<file path="src/rtl/crack_sched_pkg.sv">
// crack_sched_pkg: shared state encodings and limits for the key-space search scheduler
package crack_sched_pkg;
    localparam int MAX_CH = 8;
    typedef enum logic [1:0] {IDLE, DISPATCH, DRAIN} top_state_t;
    typedef enum logic [1:0] {CH_IDLE, CH_ISSUED, CH_RUN} ch_state_t;
endpackage

</file>
<file path="src/rtl/crack_sched_ch.sv">
// crack_sched_ch: one worker channel; tracks the worker's progress and holds its key until return
module crack_sched_ch
    import crack_sched_pkg::*;
#(
    parameter int KEY_W = 24
) (
    input  logic             clk,
    input  logic             rst,
    input  logic             issue,
    input  logic [KEY_W-1:0] issue_key,
    input  logic             wk_rdy,
    input  logic             wk_hit,
    output logic             idle,
    output logic             ret,
    output logic             ret_hit,
    output logic [KEY_W-1:0] wk_key
);
    ch_state_t state, state_nxt;
    logic [KEY_W-1:0] key_q;

    assign idle    = state == CH_IDLE;
    assign ret     = state == CH_RUN && wk_rdy;
    assign ret_hit = ret && wk_hit;
    assign wk_key  = issue ? issue_key : key_q;

    // channel state and the key the worker is chewing on
    always_ff @(posedge clk) begin
        if (rst) begin
            state <= CH_IDLE;
            key_q <= '0;
        end else begin
            state <= state_nxt;
            if (issue) key_q <= issue_key;
        end
    end

    // the issued cycle skips wk_rdy since the worker may not have dropped it yet
    always_comb begin
        state_nxt = state == CH_IDLE   ? (issue ? CH_ISSUED : CH_IDLE) :
                    state == CH_ISSUED ? CH_RUN :
                    (ret ? CH_IDLE : CH_RUN);
    end
endmodule

</file>
<file path="src/rtl/crack_sched.sv">
// crack_sched: farms a key range out to NUM_CH workers and reports the first hit; CRACK_SCHED_PERF_EN adds keys_tried
module crack_sched
    import crack_sched_pkg::*;
#(
    parameter int NUM_CH = 2,
    parameter int KEY_W  = 24
) (
    input  logic                    clk,
    input  logic                    rst,
    input  logic                    en,
    output logic                    rdy,
    input  logic [KEY_W-1:0]        key_lo,
    input  logic [KEY_W-1:0]        key_hi,
    output logic [KEY_W-1:0]        key,
    output logic                    key_valid,
    output logic [NUM_CH-1:0]       wk_en,
    input  logic [NUM_CH-1:0]       wk_rdy,
    output logic [NUM_CH*KEY_W-1:0] wk_key,
    input  logic [NUM_CH-1:0]       wk_hit
`ifdef CRACK_SCHED_PERF_EN
    ,
    output logic [KEY_W:0]          keys_tried
`endif
);
    top_state_t state, state_nxt;
    logic [KEY_W:0] next_key;
    logic [KEY_W-1:0] hi, hit_key;
    logic [NUM_CH-1:0] idle, ret, ret_hit, cand;
    logic start, more, can_issue, done;

    genvar i;
    generate
        for (i = 0; i < NUM_CH; i++) begin : g_ch
            crack_sched_ch #(.KEY_W(KEY_W)) u_ch (
                .clk(clk),
                .rst(rst),
                .issue(wk_en[i]),
                .issue_key(next_key[KEY_W-1:0]),
                .wk_rdy(wk_rdy[i]),
                .wk_hit(wk_hit[i]),
                .idle(idle[i]),
                .ret(ret[i]),
                .ret_hit(ret_hit[i]),
                .wk_key(wk_key[i*KEY_W +: KEY_W])
            );
        end
    endgenerate

    // next_key carries an extra bit so a range ending at all-ones still runs out
    assign rdy       = state == IDLE;
    assign start     = rdy && en;
    assign more      = next_key <= {1'b0, hi};
    assign can_issue = state == DISPATCH && more && !key_valid && !rst;
    assign cand      = idle & wk_rdy & {NUM_CH{can_issue}};
    assign wk_en     = cand & -cand;
    assign done      = &(idle | ret);

    // top sequencing: accept, dispatch until exhausted or hit, then wait for every worker
    always_comb begin
        state_nxt = state == IDLE     ? (en ? DISPATCH : IDLE) :
                    state == DISPATCH ? ((key_valid || !more) ? DRAIN : DISPATCH) :
                    (done ? IDLE : DRAIN);
    end

    // lowest-index channel wins among simultaneous hits
    always_comb begin
        hit_key = '0;
        for (int c = NUM_CH - 1; c >= 0; c--)
            if (ret_hit[c]) hit_key = wk_key[c*KEY_W +: KEY_W];
    end

    // search registers; only the first recorded hit sticks
    always_ff @(posedge clk) begin
        if (rst) begin
            state     <= IDLE;
            next_key  <= '0;
            hi        <= '0;
            key       <= '0;
            key_valid <= 1'b0;
        end else begin
            state <= state_nxt;
            if (start) begin
                next_key  <= {1'b0, key_lo};
                hi        <= key_hi;
                key_valid <= 1'b0;
            end else begin
                if (|wk_en) next_key <= next_key + (KEY_W+1)'(1);
                if (|ret_hit && !key_valid) begin
                    key       <= hit_key;
                    key_valid <= 1'b1;
                end
            end
        end
    end

`ifdef CRACK_SCHED_PERF_EN
    // count worker returns for the current search
    always_ff @(posedge clk) begin
        if (rst || start) keys_tried <= '0;
        else keys_tried <= keys_tried + (KEY_W+1)'($countones(ret));
    end
`endif
endmodule
</file>
<file path="config.mk">
export PLATFORM = ihp-sg13g2
export DESIGN_NAME = crack_sched
export DESIGN_NICKNAME = d
export VERILOG_FILES = /design/src/rtl/crack_sched_pkg.sv /design/src/rtl/crack_sched_ch.sv /design/src/rtl/crack_sched.sv
export SDC_FILE = /design/constraint.sdc
export NUM_CORES = 1
export LEC_CHECK = 0
export BUFFER_PORTS_ARGS = -buffer_cell sg13g2_buf_2
export CORE_ASPECT_RATIO = 1.5
export CORE_MARGIN = 18
export CORE_UTILIZATION = 54
export CTS_CLUSTER_DIAMETER = 80
export CTS_CLUSTER_SIZE = 8
export DETAILED_ROUTE_END_ITERATION = 7
export PLACE_DENSITY = 0.78
export SETUP_SLACK_MARGIN = 0.3
export SLEW_MARGIN = 0
export SYNTH_ARGS = -nofsm -noshare
export SYNTH_HDL_FRONTEND = slang
export SYNTH_SLANG_ARGS = --single-unit
</file>
<file path="constraint.sdc">
create_clock -name clk -period 2.8 [get_ports clk]
set_clock_uncertainty 0.05 [all_clocks]
set_input_delay 0.14 -clock clk [delete_from_list [all_inputs] [get_ports clk]]
set_output_delay 0.14 -clock clk [all_outputs]
set_load 0.02 [all_outputs]
</file>
==> results of run 1 <==
flip-flops by register name (all words and copies together), names as in the netlist:
name and count:
key_valid 1, key 24, next_key 25, hi 24, g_ch.u_ch.key_q 48, state 2
g_ch.u_ch.state 4
how the worst min path moves through the flow:
stage,start,slack (ps),endpoint,depth (start not counted)
floorplan,key_lo[11],190,next_key[11],2
global placement,hi[4],250,hi[4],2
detailed placement,hi[4],260,hi[4],2
CTS,en,2,next_key[23],3
global route,en,20,next_key[23],3
finish,en,20,next_key[23],3
cell type report:
| type | instances | area (um2) | share of cell area |
|---|---|---|---|
| sequential | 128 | 6290 | 0.370 |
| multi-input combinational | 519 | 5620 | 0.330 |
| timing repair buffer | 256 | 2540 | 0.149 |
| clock buffer | 49 | 1500 | 0.0885 |
| tie | 128 | 929 | 0.0546 |
| inverter | 23 | 127 | 0.00747 |
power groups by stage:
| stage | clock (W) | sequential, W | combinational (W) |
|---|---|---|---|
| 2_1_floorplan | 0 | 0.00266 | 0.000480 |
| 3_5_place_dp | 0 | 0.00271 | 0.000514 |
| 6_report | 0.00237 | 0.00270 | 0.000589 |
| 3_3_place_gp | 0 | 0.00271 | 0.000508 |
| 4_1_cts | 0.00238 | 0.00269 | 0.000562 |
| 5_1_grt | 0.00247 | 0.00271 | 0.000645 |
cell families (layout without fill, tap and decap cells):
| kind of cell | count (synthesis) | count (layout) | synth area share |
|---|---|---|---|
| multiplexers | 48 | 48 | 0.0707 |
| XOR/XNOR | 22 | 22 | 0.0247 |
| AND/OR/NAND/NOR | 318 | 318 | 0.229 |
| AO/OA/AOI/OAI | 131 | 131 | 0.106 |
| flip-flops | 128 | 128 | 0.485 |
| other | 1 | 128 | 0.000561 |
| buffers and inverters | 98 | 328 | 0.0849 |
routing by layer:
layer | vias to the layer above | wire length [um] | GRT usage
Metal1 | 3284 | - | -
Metal2 | 2850 | 14700 | 0.264
Metal3 | 201 | 11700 | 0.152
Metal4 | 0 | 1430 | 0.00462
Metal5 | - | 0 | 0
stage by stage:
stage,std cells,area (um2),hold slack (ps),setup slack [ps]
6_report,1103,17000,23.2,450
5_1_grt,1103,17000,16.3,305
4_1_cts,1099,16900,1.69,301
3_5_place_dp,1004,14600,260,461
3_3_place_gp,1004,14600,248,534
2_1_floorplan,873,13900,193,952
placed cells by master, fill, tap and decap left out, types with 39 or more instances in the layout:
| cell | Yosys | final |
|---|---|---|
| a21oi_1 | 51 | 51 |
| buf_2 | 9 | 137 |
| nor2_1 | 39 | 39 |
| and2_1 | 53 | 53 |
| dfrbpq_1 | 128 | 118 |
| tiehi | 1 | 128 |
| buf_1 | 42 | 70 |
| dlygate4sd3_1 | 0 | 42 |
| o21ai_1 | 45 | 45 |
| nand2_1 | 64 | 64 |
Yosys cell counts:
library cell / number
nor3_2: 2
xor2_1: 10
a21oi_2: 1
buf_16: 5
tiehi: 1
nand3_1: 32
buf_2: 9
xnor2_1: 12
nand2b_1: 18
inv_2: 1
buf_1: 42
buf_4: 10
a22oi_1: 2
o21ai_1: 45
and2_1: 53
nand3b_1: 1
mux2_2: 24
inv_1: 22
nand4_1: 22
nor2_1: 39
nor4_2: 9
and3_1: 4
a21o_1: 3
nand2_1: 64
a21oi_1: 51
nor2b_1: 31
nor3_1: 14
nor4_1: 15
and2_2: 1
a221oi_1: 29
or2_1: 5
buf_8: 9
nor2b_2: 1
and4_1: 4
or4_1: 2
and4_2: 1
mux2_1: 24
dfrbpq_1: 128
worst max-delay path, stage by stage, from the launching register on:
cell and delay [ps]:
dfrbpq_2 220, buf_2 120, nand2b_1 80, o21ai_1 70
a221oi_1 190, nor3_1 100, or4_1 220, a21o_2 170
nand4_1 70, buf_4 130, buf_4 130, mux2_2 190
buf_2 110
repair_timing:
action,CTS,global route
hold buffers,42,0
setup endpoints to repair,47,49
pin swaps,1,4
gates resized for setup,12,23
setup buffers,4,4
hold endpoints to repair,42,0
==> flow_summary.toml, run 1 <==
[run_status]
status = "finished, violations left"
failed_checks = "max-fanout violations"

[floorplanning]
io_pins = 131
dieArea_mm2 = 0.0366
die_y_um = 226
rows = 49
coreArea_mm2 = 0.0233
die_w_um = 162
initial_core_util = 0.555
n_tap_cell = 0

[power]
swShare = 0.194
power.density_mw_per_mm2 = 333
p_int_w = 0.00456
p_total_w = 0.00566
p_leak_nw = 516
clkPwrFrac = 0.419
ir_drop_v = 0.0129
sequentialPowerShare = 0.477
p_sw_w = 0.00110
comb_power_share = 0.104

[finish]
n_antenna_cell = 0
final_util = 0.730
drive_above_1_share = 0.227
synthToLayoutAreaGrowth_pct = 31.5
final_nets = 1160
fillers = 1058

[timing]
drv_fanout = 1
fin_crit_sh = 0.839
drv_slew = 0
setup_tns_ps = 0
hold_violations = 0
max_freq_ghz = 0.426
tightest_slew_ps = 620
setup_violations = 0
max-slew-margin-rel = 0.753
finalCriticalPeriod_ps = 2350
rsz0062_at_grt = "yes"

[cts]
cts_tree = "built"
cts_root_buffer = "buf_8"
cts.sinks = 128
path_clk_slew_ps = 30
htreeDepth = 5
clock_latency_ps = 370
cts_buffers = 49
clk_path_buf_depth = 3

[logic_synthesis]
seq_area_frac_synth = 0.485
yosys.area.top_type = "dfrbpq_1"
ys_warn_count = 1
avgSynthCellArea_um2 = 17.3
yosys-top-cells-area = "dfrbpq_1 (48%), and2_1 (3.7%), mux2_2 (3.7%)"
synth.cell_area_mm2 = 0.0129
synth_top_area_share = 0.485
ys_ff_latch = 128
synth.distinct_cells = 38
syn_inst = 746

[grt]
grt_overflow_total = 0
grt_max_degree = 17
grt_pass1_wl_mm = 42.9
antenna_found_initial = 0
grt_usage = 0.102
grt_pass1_vias = 6438

[placement]
place.gp.congestion = 0.507
io_buffers = 130
dp_hpwl_mm = 20.9

[routing]
vias = 6335
ant_nets = 0
wire_per_inst_um = 25.2
dr.first_iter.drc_count = 328
first_pass_iters = 4
routed_wl_mm = 27.8
drc_errors = 0
vias_per_cell = 5.74

[worst_hold_path]
hp-class = "in -> reg"

[worst_setup_path]
r2r-start = "next_key[2]"
reg2reg_depth = 12
cp-start-kind = "register"
rrSetupSlack_ps = 480
r2r-end = "next_key[12]"
cp_max_fo = 6
critPathKind = "reg -> out"
crit_end = "wk_key[31]"
crit_start = "next_key[0]"
cp.arrival_ps = 2160
required_ps = 2610
end_kind = "output pin"

[run]
max_cap_violations = 0
Note: power is estimated with default switching activity, not from simulation.
==> run 2: changes to the inputs <==
- clock period: 2.8 -> 2.4 ns (I/O delays scaled with it)
==> flow_summary.toml, run 2 (synthesis results as in run 1) <==
[run_status]
status = "finished, violations left"
failed_checks = "max-fanout violations"

[cts]
clk_path_buf_depth = 3
cts_buffers = 49
clock_latency_ps = 370
cts_root_buffer = "buf_8"
htreeDepth = 5
cts_tree = "built"
cts.sinks = 128
path_clk_slew_ps = 20

[grt]
grt_pass1_wl_mm = 46.5
grt_pass1_vias = 6704
grt_usage = 0.110
grt_overflow_total = 0
grt_max_degree = 17
antenna_found_initial = 0

[timing]
finalCriticalPeriod_ps = 2240
hold_violations = 0
rsz0062_at_grt = "yes"
holdWs_ps = 37.9
max-slew-margin-rel = 0.744
fin_ws_ps = 158
setup_violations = 0
tightest_slew_ps = 641
drv_fanout = 1
fin_crit_sh = 0.934
drv_slew = 0
setup_tns_ps = 0
max_freq_ghz = 0.446

[power]
swShare = 0.199
comb_power_share = 0.121
sequentialPowerShare = 0.466
p_leak_nw = 481
p_int_w = 0.00540
p_sw_w = 0.00134
power.density_mw_per_mm2 = 364
clkPwrFrac = 0.413
ir_drop_v = 0.00730

[placement]
dp_hpwl_mm = 21.4
place_ws_ps = 191
dp.cells = 1011
io_buffers = 130
place.gp.congestion = 0.500

[finish]
largest_reg_flops = 48
largest-register = "g_ch.u_ch.key_q"
top_regs = "g_ch.u_ch.key_q x48, next_key x25"
drive_above_1_share = 0.234
final_nets = 1233
final_util = 0.796
n_antenna_cell = 0
fin_cells = 1176
mostFrequentLayoutCells = "buf_1 (129), tiehi (128), dfrbpq_1 (113)"
synthToLayoutAreaGrowth_pct = 43.3
fillers = 855
layout_commonest_cell = "buf_1"

[floorplanning]
rows = 49
initial_core_util = 0.555
die_y_um = 226
dieArea_mm2 = 0.0366
die_w_um = 162
coreArea_mm2 = 0.0233
n_tap_cell = 0
io_pins = 131

[routing]
first_pass_iters = 4
routed_wl_mm = 32.4
drc_errors = 0
vias = 6914
ant_nets = 0
vias_per_cell = 5.88
dr.first_iter.drc_count = 499
wire_per_inst_um = 27.5

[worst_setup_path]
cp_max_fo = 8
cp.arrival_ps = 2420
end_kind = "register"
crit_start = "next_key[20]"
required_ps = 2580
r2r-start = "next_key[20]"
critPathKind = "reg -> reg"
reg2reg_depth = 18
cp-start-kind = "register"

[worst_hold_path]
holdPathStages = 4
worstHoldStart = "key_lo[5]"
hp-class = "in -> reg"

[run]
max_cap_violations = 0
## run 2: changes by cell type in the layout (fill, tap and decap cells not counted), moves of 3 or more
cell / delta
buf_1: +59
buf_8: +51
buf_2: -44
mux2_1: -8
mux2_2: +8
buf_16: +5
dfrbpq_1: -5
dfrbpq_2: +5
dlygate4sd3_1: +5
buf_4: -3
## run 2: path summary, 6_finish.rpt
check / slack [ps] / endpoint
worst max-delay path: 160 / next_key[13]
worst min-delay path: 40 / next_key[5]
worst max register to register: 160 / next_key[13]
worst min register to register: 260 / hi[6]
## run 2: worst max-delay path: stages (launching register included)
cell and delay [ps]:
dfrbpq_1 230, buf_1 150, nand2b_1 110, o21ai_1 50, o21ai_1 100, a221oi_1 240, buf_1 120, buf_1 60
buf_1 70, buf_1 70, buf_1 70, buf_1 70, buf_1 70, buf_2 80, a21oi_2 80, buf_8 110
nor4_2 180, xnor2_1 130, a21oi_1 80
## run 2: cell type report
| class | count | area, um2 | share of cell area |
|---|---|---|---|
| clock buffers | 49 | 1500 | 0.0811 |
| inverters | 23 | 131 | 0.00705 |
| multi-input cells | 519 | 5640 | 0.304 |
| flip-flops and latches | 128 | 6300 | 0.340 |
| tie cells | 128 | 929 | 0.0501 |
| repair buffers | 329 | 4040 | 0.218 |
## run 2: routing by layer
metal,global-route usage,vias to the layer above,wire length [um]
Metal1,-,3437,-
Metal2,0.297,3152,18000
Metal3,0.153,319,12300
Metal4,0.00693,6,2010
Metal5,0,-,42
## run 2: stage by stage
step                cell area [um2]  total power (W)
floorplan                     13900          0.00367
global placement              14700          0.00376
detailed placement            14700          0.00377
CTS                           18100          0.00668
global route                  18500          0.00695
finish                        18500          0.00674
## run 2: power groups by stage
stage / clock, W / combinational [W] / sequential [W]
after floorplan: 0 / 0.000560 / 0.00311
after global placement: 0 / 0.000606 / 0.00315
after detailed placement: 0 / 0.000614 / 0.00316
after CTS: 0.00279 / 0.000747 / 0.00314
after global routing: 0.00291 / 0.000887 / 0.00316
final: 0.00278 / 0.000815 / 0.00315
## run 2: repair_timing
| action | CTS | global route |
|---|---|---|
| gates resized for setup | 94 | 29 |
| pin swaps | 9 | 16 |
| setup buffers | 40 | 29 |
| hold buffers | 47 | 0 |
| endpoints found under the hold margin | 45 | 0 |
| endpoints found under the setup margin | 85 | 60 |
==> run 3: changes to the inputs <==
--- a/config.mk
+++ b/config.mk
@@ -19,2 +19,3 @@
 export SYNTH_HDL_FRONTEND = slang
+export SYNTH_HIERARCHICAL = 1
 export SYNTH_SLANG_ARGS = --single-unit
--- a/constraint.sdc
+++ b/constraint.sdc
@@ -4,2 +4,2 @@
 set_output_delay 0.12 -clock clk [all_outputs]
-set_load 0.02 [all_outputs]
+set_load 0.05 [all_outputs]
==> flow_summary.toml, run 3 <==
[routing]
ant_nets = 0
routed_wl_mm = 37.2
dr.first_iter.drc_count = 622
vias_per_cell = 6.19
first_pass_iters = 5
drc_errors = 0
wire_per_inst_um = 30.3
vias = 7605

[floorplanning]
die_y_um = 227
rows = 50
initial_core_util = 0.547
io_pins = 131
n_tap_cell = 0
coreArea_mm2 = 0.0240
dieArea_mm2 = 0.0371
die_w_um = 163

[placement]
dp.cells = 1039
place.gp.congestion = 0.519
dp_hpwl_mm = 22.5
io_buffers = 130

[cts]
cts_buffers = 49
htreeDepth = 5
cts_root_buffer = "buf_8"
path_clk_slew_ps = 20
clk_path_buf_depth = 3
cts_tree = "built"
clock_latency_ps = 370
cts.sinks = 128

[power]
clkPwrFrac = 0.396
p_int_w = 0.00556
ir_drop_v = 0.0125
sequentialPowerShare = 0.451
power.density_mw_per_mm2 = 367
swShare = 0.216
p_leak_nw = 504
comb_power_share = 0.154
p_sw_w = 0.00153

[timing]
rsz0062_at_grt = "yes"
max_freq_ghz = 0.423
hold_violations = 0
max-slew-margin-rel = 0.733
fin_crit_sh = 0.985
tightest_slew_ps = 669
setup_violations = 0
drv_fanout = 1
finalCriticalPeriod_ps = 2360
drv_slew = 0

[logic_synthesis]
avgSynthCellArea_um2 = 17.3
synth.distinct_cells = 36
yosysMostFrequentCell = "dfrbpq_1"
seq_area_frac_synth = 0.477
synth.cell_area_mm2 = 0.0132
synth_top_area_share = 0.477
ys_warn_count = 5
synth_common_cells = "dfrbpq_1 (128), nor2b_1 (78), nand2_1 (64), mux2_2 (48)"
syn_inst = 759
yosys-top-cells-area = "dfrbpq_1 (48%), mux2_2 (7.3%), nor2b_1 (5.4%)"
ys.flop_type = "dfrbpq_1"
yosys.area.top_type = "dfrbpq_1"
ys_ff_latch = 128

[run_status]
status = "finished, violations left"
failed_checks = "max-fanout violations"

[worst_setup_path]
critPathKind = "reg -> out"
cp_max_fo = 8
cp.arrival_ps = 2190
end_kind = "output pin"
required_ps = 2230
rrSetupSlack_ps = 70
cp-start-kind = "register"

[grt]
grt_max_degree = 17
grt_pass1_wl_mm = 49.8
antenna_found_initial = 0
grt_pass1_vias = 6898
grt_overflow_total = 0
grt_usage = 0.120

[finish]
fillers = 840
n_antenna_cell = 0
fin_cells = 1228
final_util = 0.802
drive_above_1_share = 0.267
top_regs = "g_ch.u_ch/key_q x48, next_key x25"
final_nets = 1283
mostFrequentLayoutCells = "buf_1 (135), tiehi (128), dfrbpq_1 (116)"
largest-register = "g_ch.u_ch/key_q"
synthToLayoutAreaGrowth_pct = 46.6
largest_reg_flops = 48
layout_commonest_cell = "buf_1"

[worst_hold_path]
hp-class = "in -> reg"

[run]
max_cap_violations = 0
-- run 3: path summary, 6_finish.rpt --
kind                start           to  cells after the start
min             key_lo[2]  next_key[2]                      3
max reg2reg  next_key[15]      key[22]                     18
min reg2reg         hi[8]        hi[8]                      2
max          next_key[15]   wk_key[21]                     14
-- run 3: power groups by stage --
stage | sequential (W) | clock, W | combinational (W)
6_report | 0.00319 | 0.00280 | 0.00109
5_1_grt | 0.00320 | 0.00292 | 0.00117
4_1_cts | 0.00319 | 0.00278 | 0.000985
3_3_place_gp | 0.00320 | 0 | 0.000826
3_5_place_dp | 0.00321 | 0 | 0.000835
2_1_floorplan | 0.00318 | 0 | 0.000693
-- run 3: routing by layer --
metal	track usage	wire length (um)	vias up
Metal5	0	25	-
Metal4	0.00510	3430	8
Metal3	0.164	14000	476
Metal2	0.328	19800	3552
Metal1	-	-	3569
-- run 3: kinds of logic (layout without fill, tap and decap cells) --
logic type / count (synthesis) / after routing / share of synthesized area
flops: 128 / 128 / 0.477
buf+inv: 85 / 429 / 0.0803
xor+xnor: 17 / 17 / 0.0188
simple gates: 366 / 366 / 0.251
compound gates: 101 / 101 / 0.0836
other cells: 3 / 128 / 0.00165
mux: 59 / 59 / 0.0880
-- run 3: final cells by class --
type                    instances  area [um2]  share of cell area
multi-input cells             543        5970               0.310
repair buffers                357        4460               0.231
inverters                      21         116             0.00602
tie cells                     128         929              0.0482
clock buffers                  51        1520              0.0787
flip-flops and latches        128        6290               0.326
-- run 3: through the flow --
stage / area, um2 / setup slack (ps) / total power (W) / TNS, ps / hold WS (ps)
6_report: 19300 / 36.0 / 0.00709 / 0 / 11.9
5_1_grt: 19300 / -105 / 0.00729 / -2720 / 12.2
4_1_cts: 18500 / 108 / 0.00695 / 0 / 1.06
3_5_place_dp: 15000 / 115 / 0.00405 / 0 / 233
3_3_place_gp: 15000 / 208 / 0.00403 / 0 / 226
2_1_floorplan: 14100 / 59.0 / 0.00388 / 0 / 158
-- run 3: repair_timing --
action | 4_1_cts | 5_1_grt
setup buffers | 50 | 41
setup endpoints to repair | 96 | 108
hold buffers | 47 | 0
pin swaps | 16 | 29
gates resized for setup | 116 | 78
hold endpoints to repair | 48 | 0
-- run 3: critical path: stages, from the launching register on --
cell and delay [ps]:
dfrbpq_2 210, xor2_1 150, nor4_2 90, buf_1 80, buf_1 70, o21ai_1 60, nor2_2 70, nor4_2 170
nor2_1 70, or2_1 150, nor3_2 130, buf_8 160, buf_8 90, mux2_2 220, buf_8 110
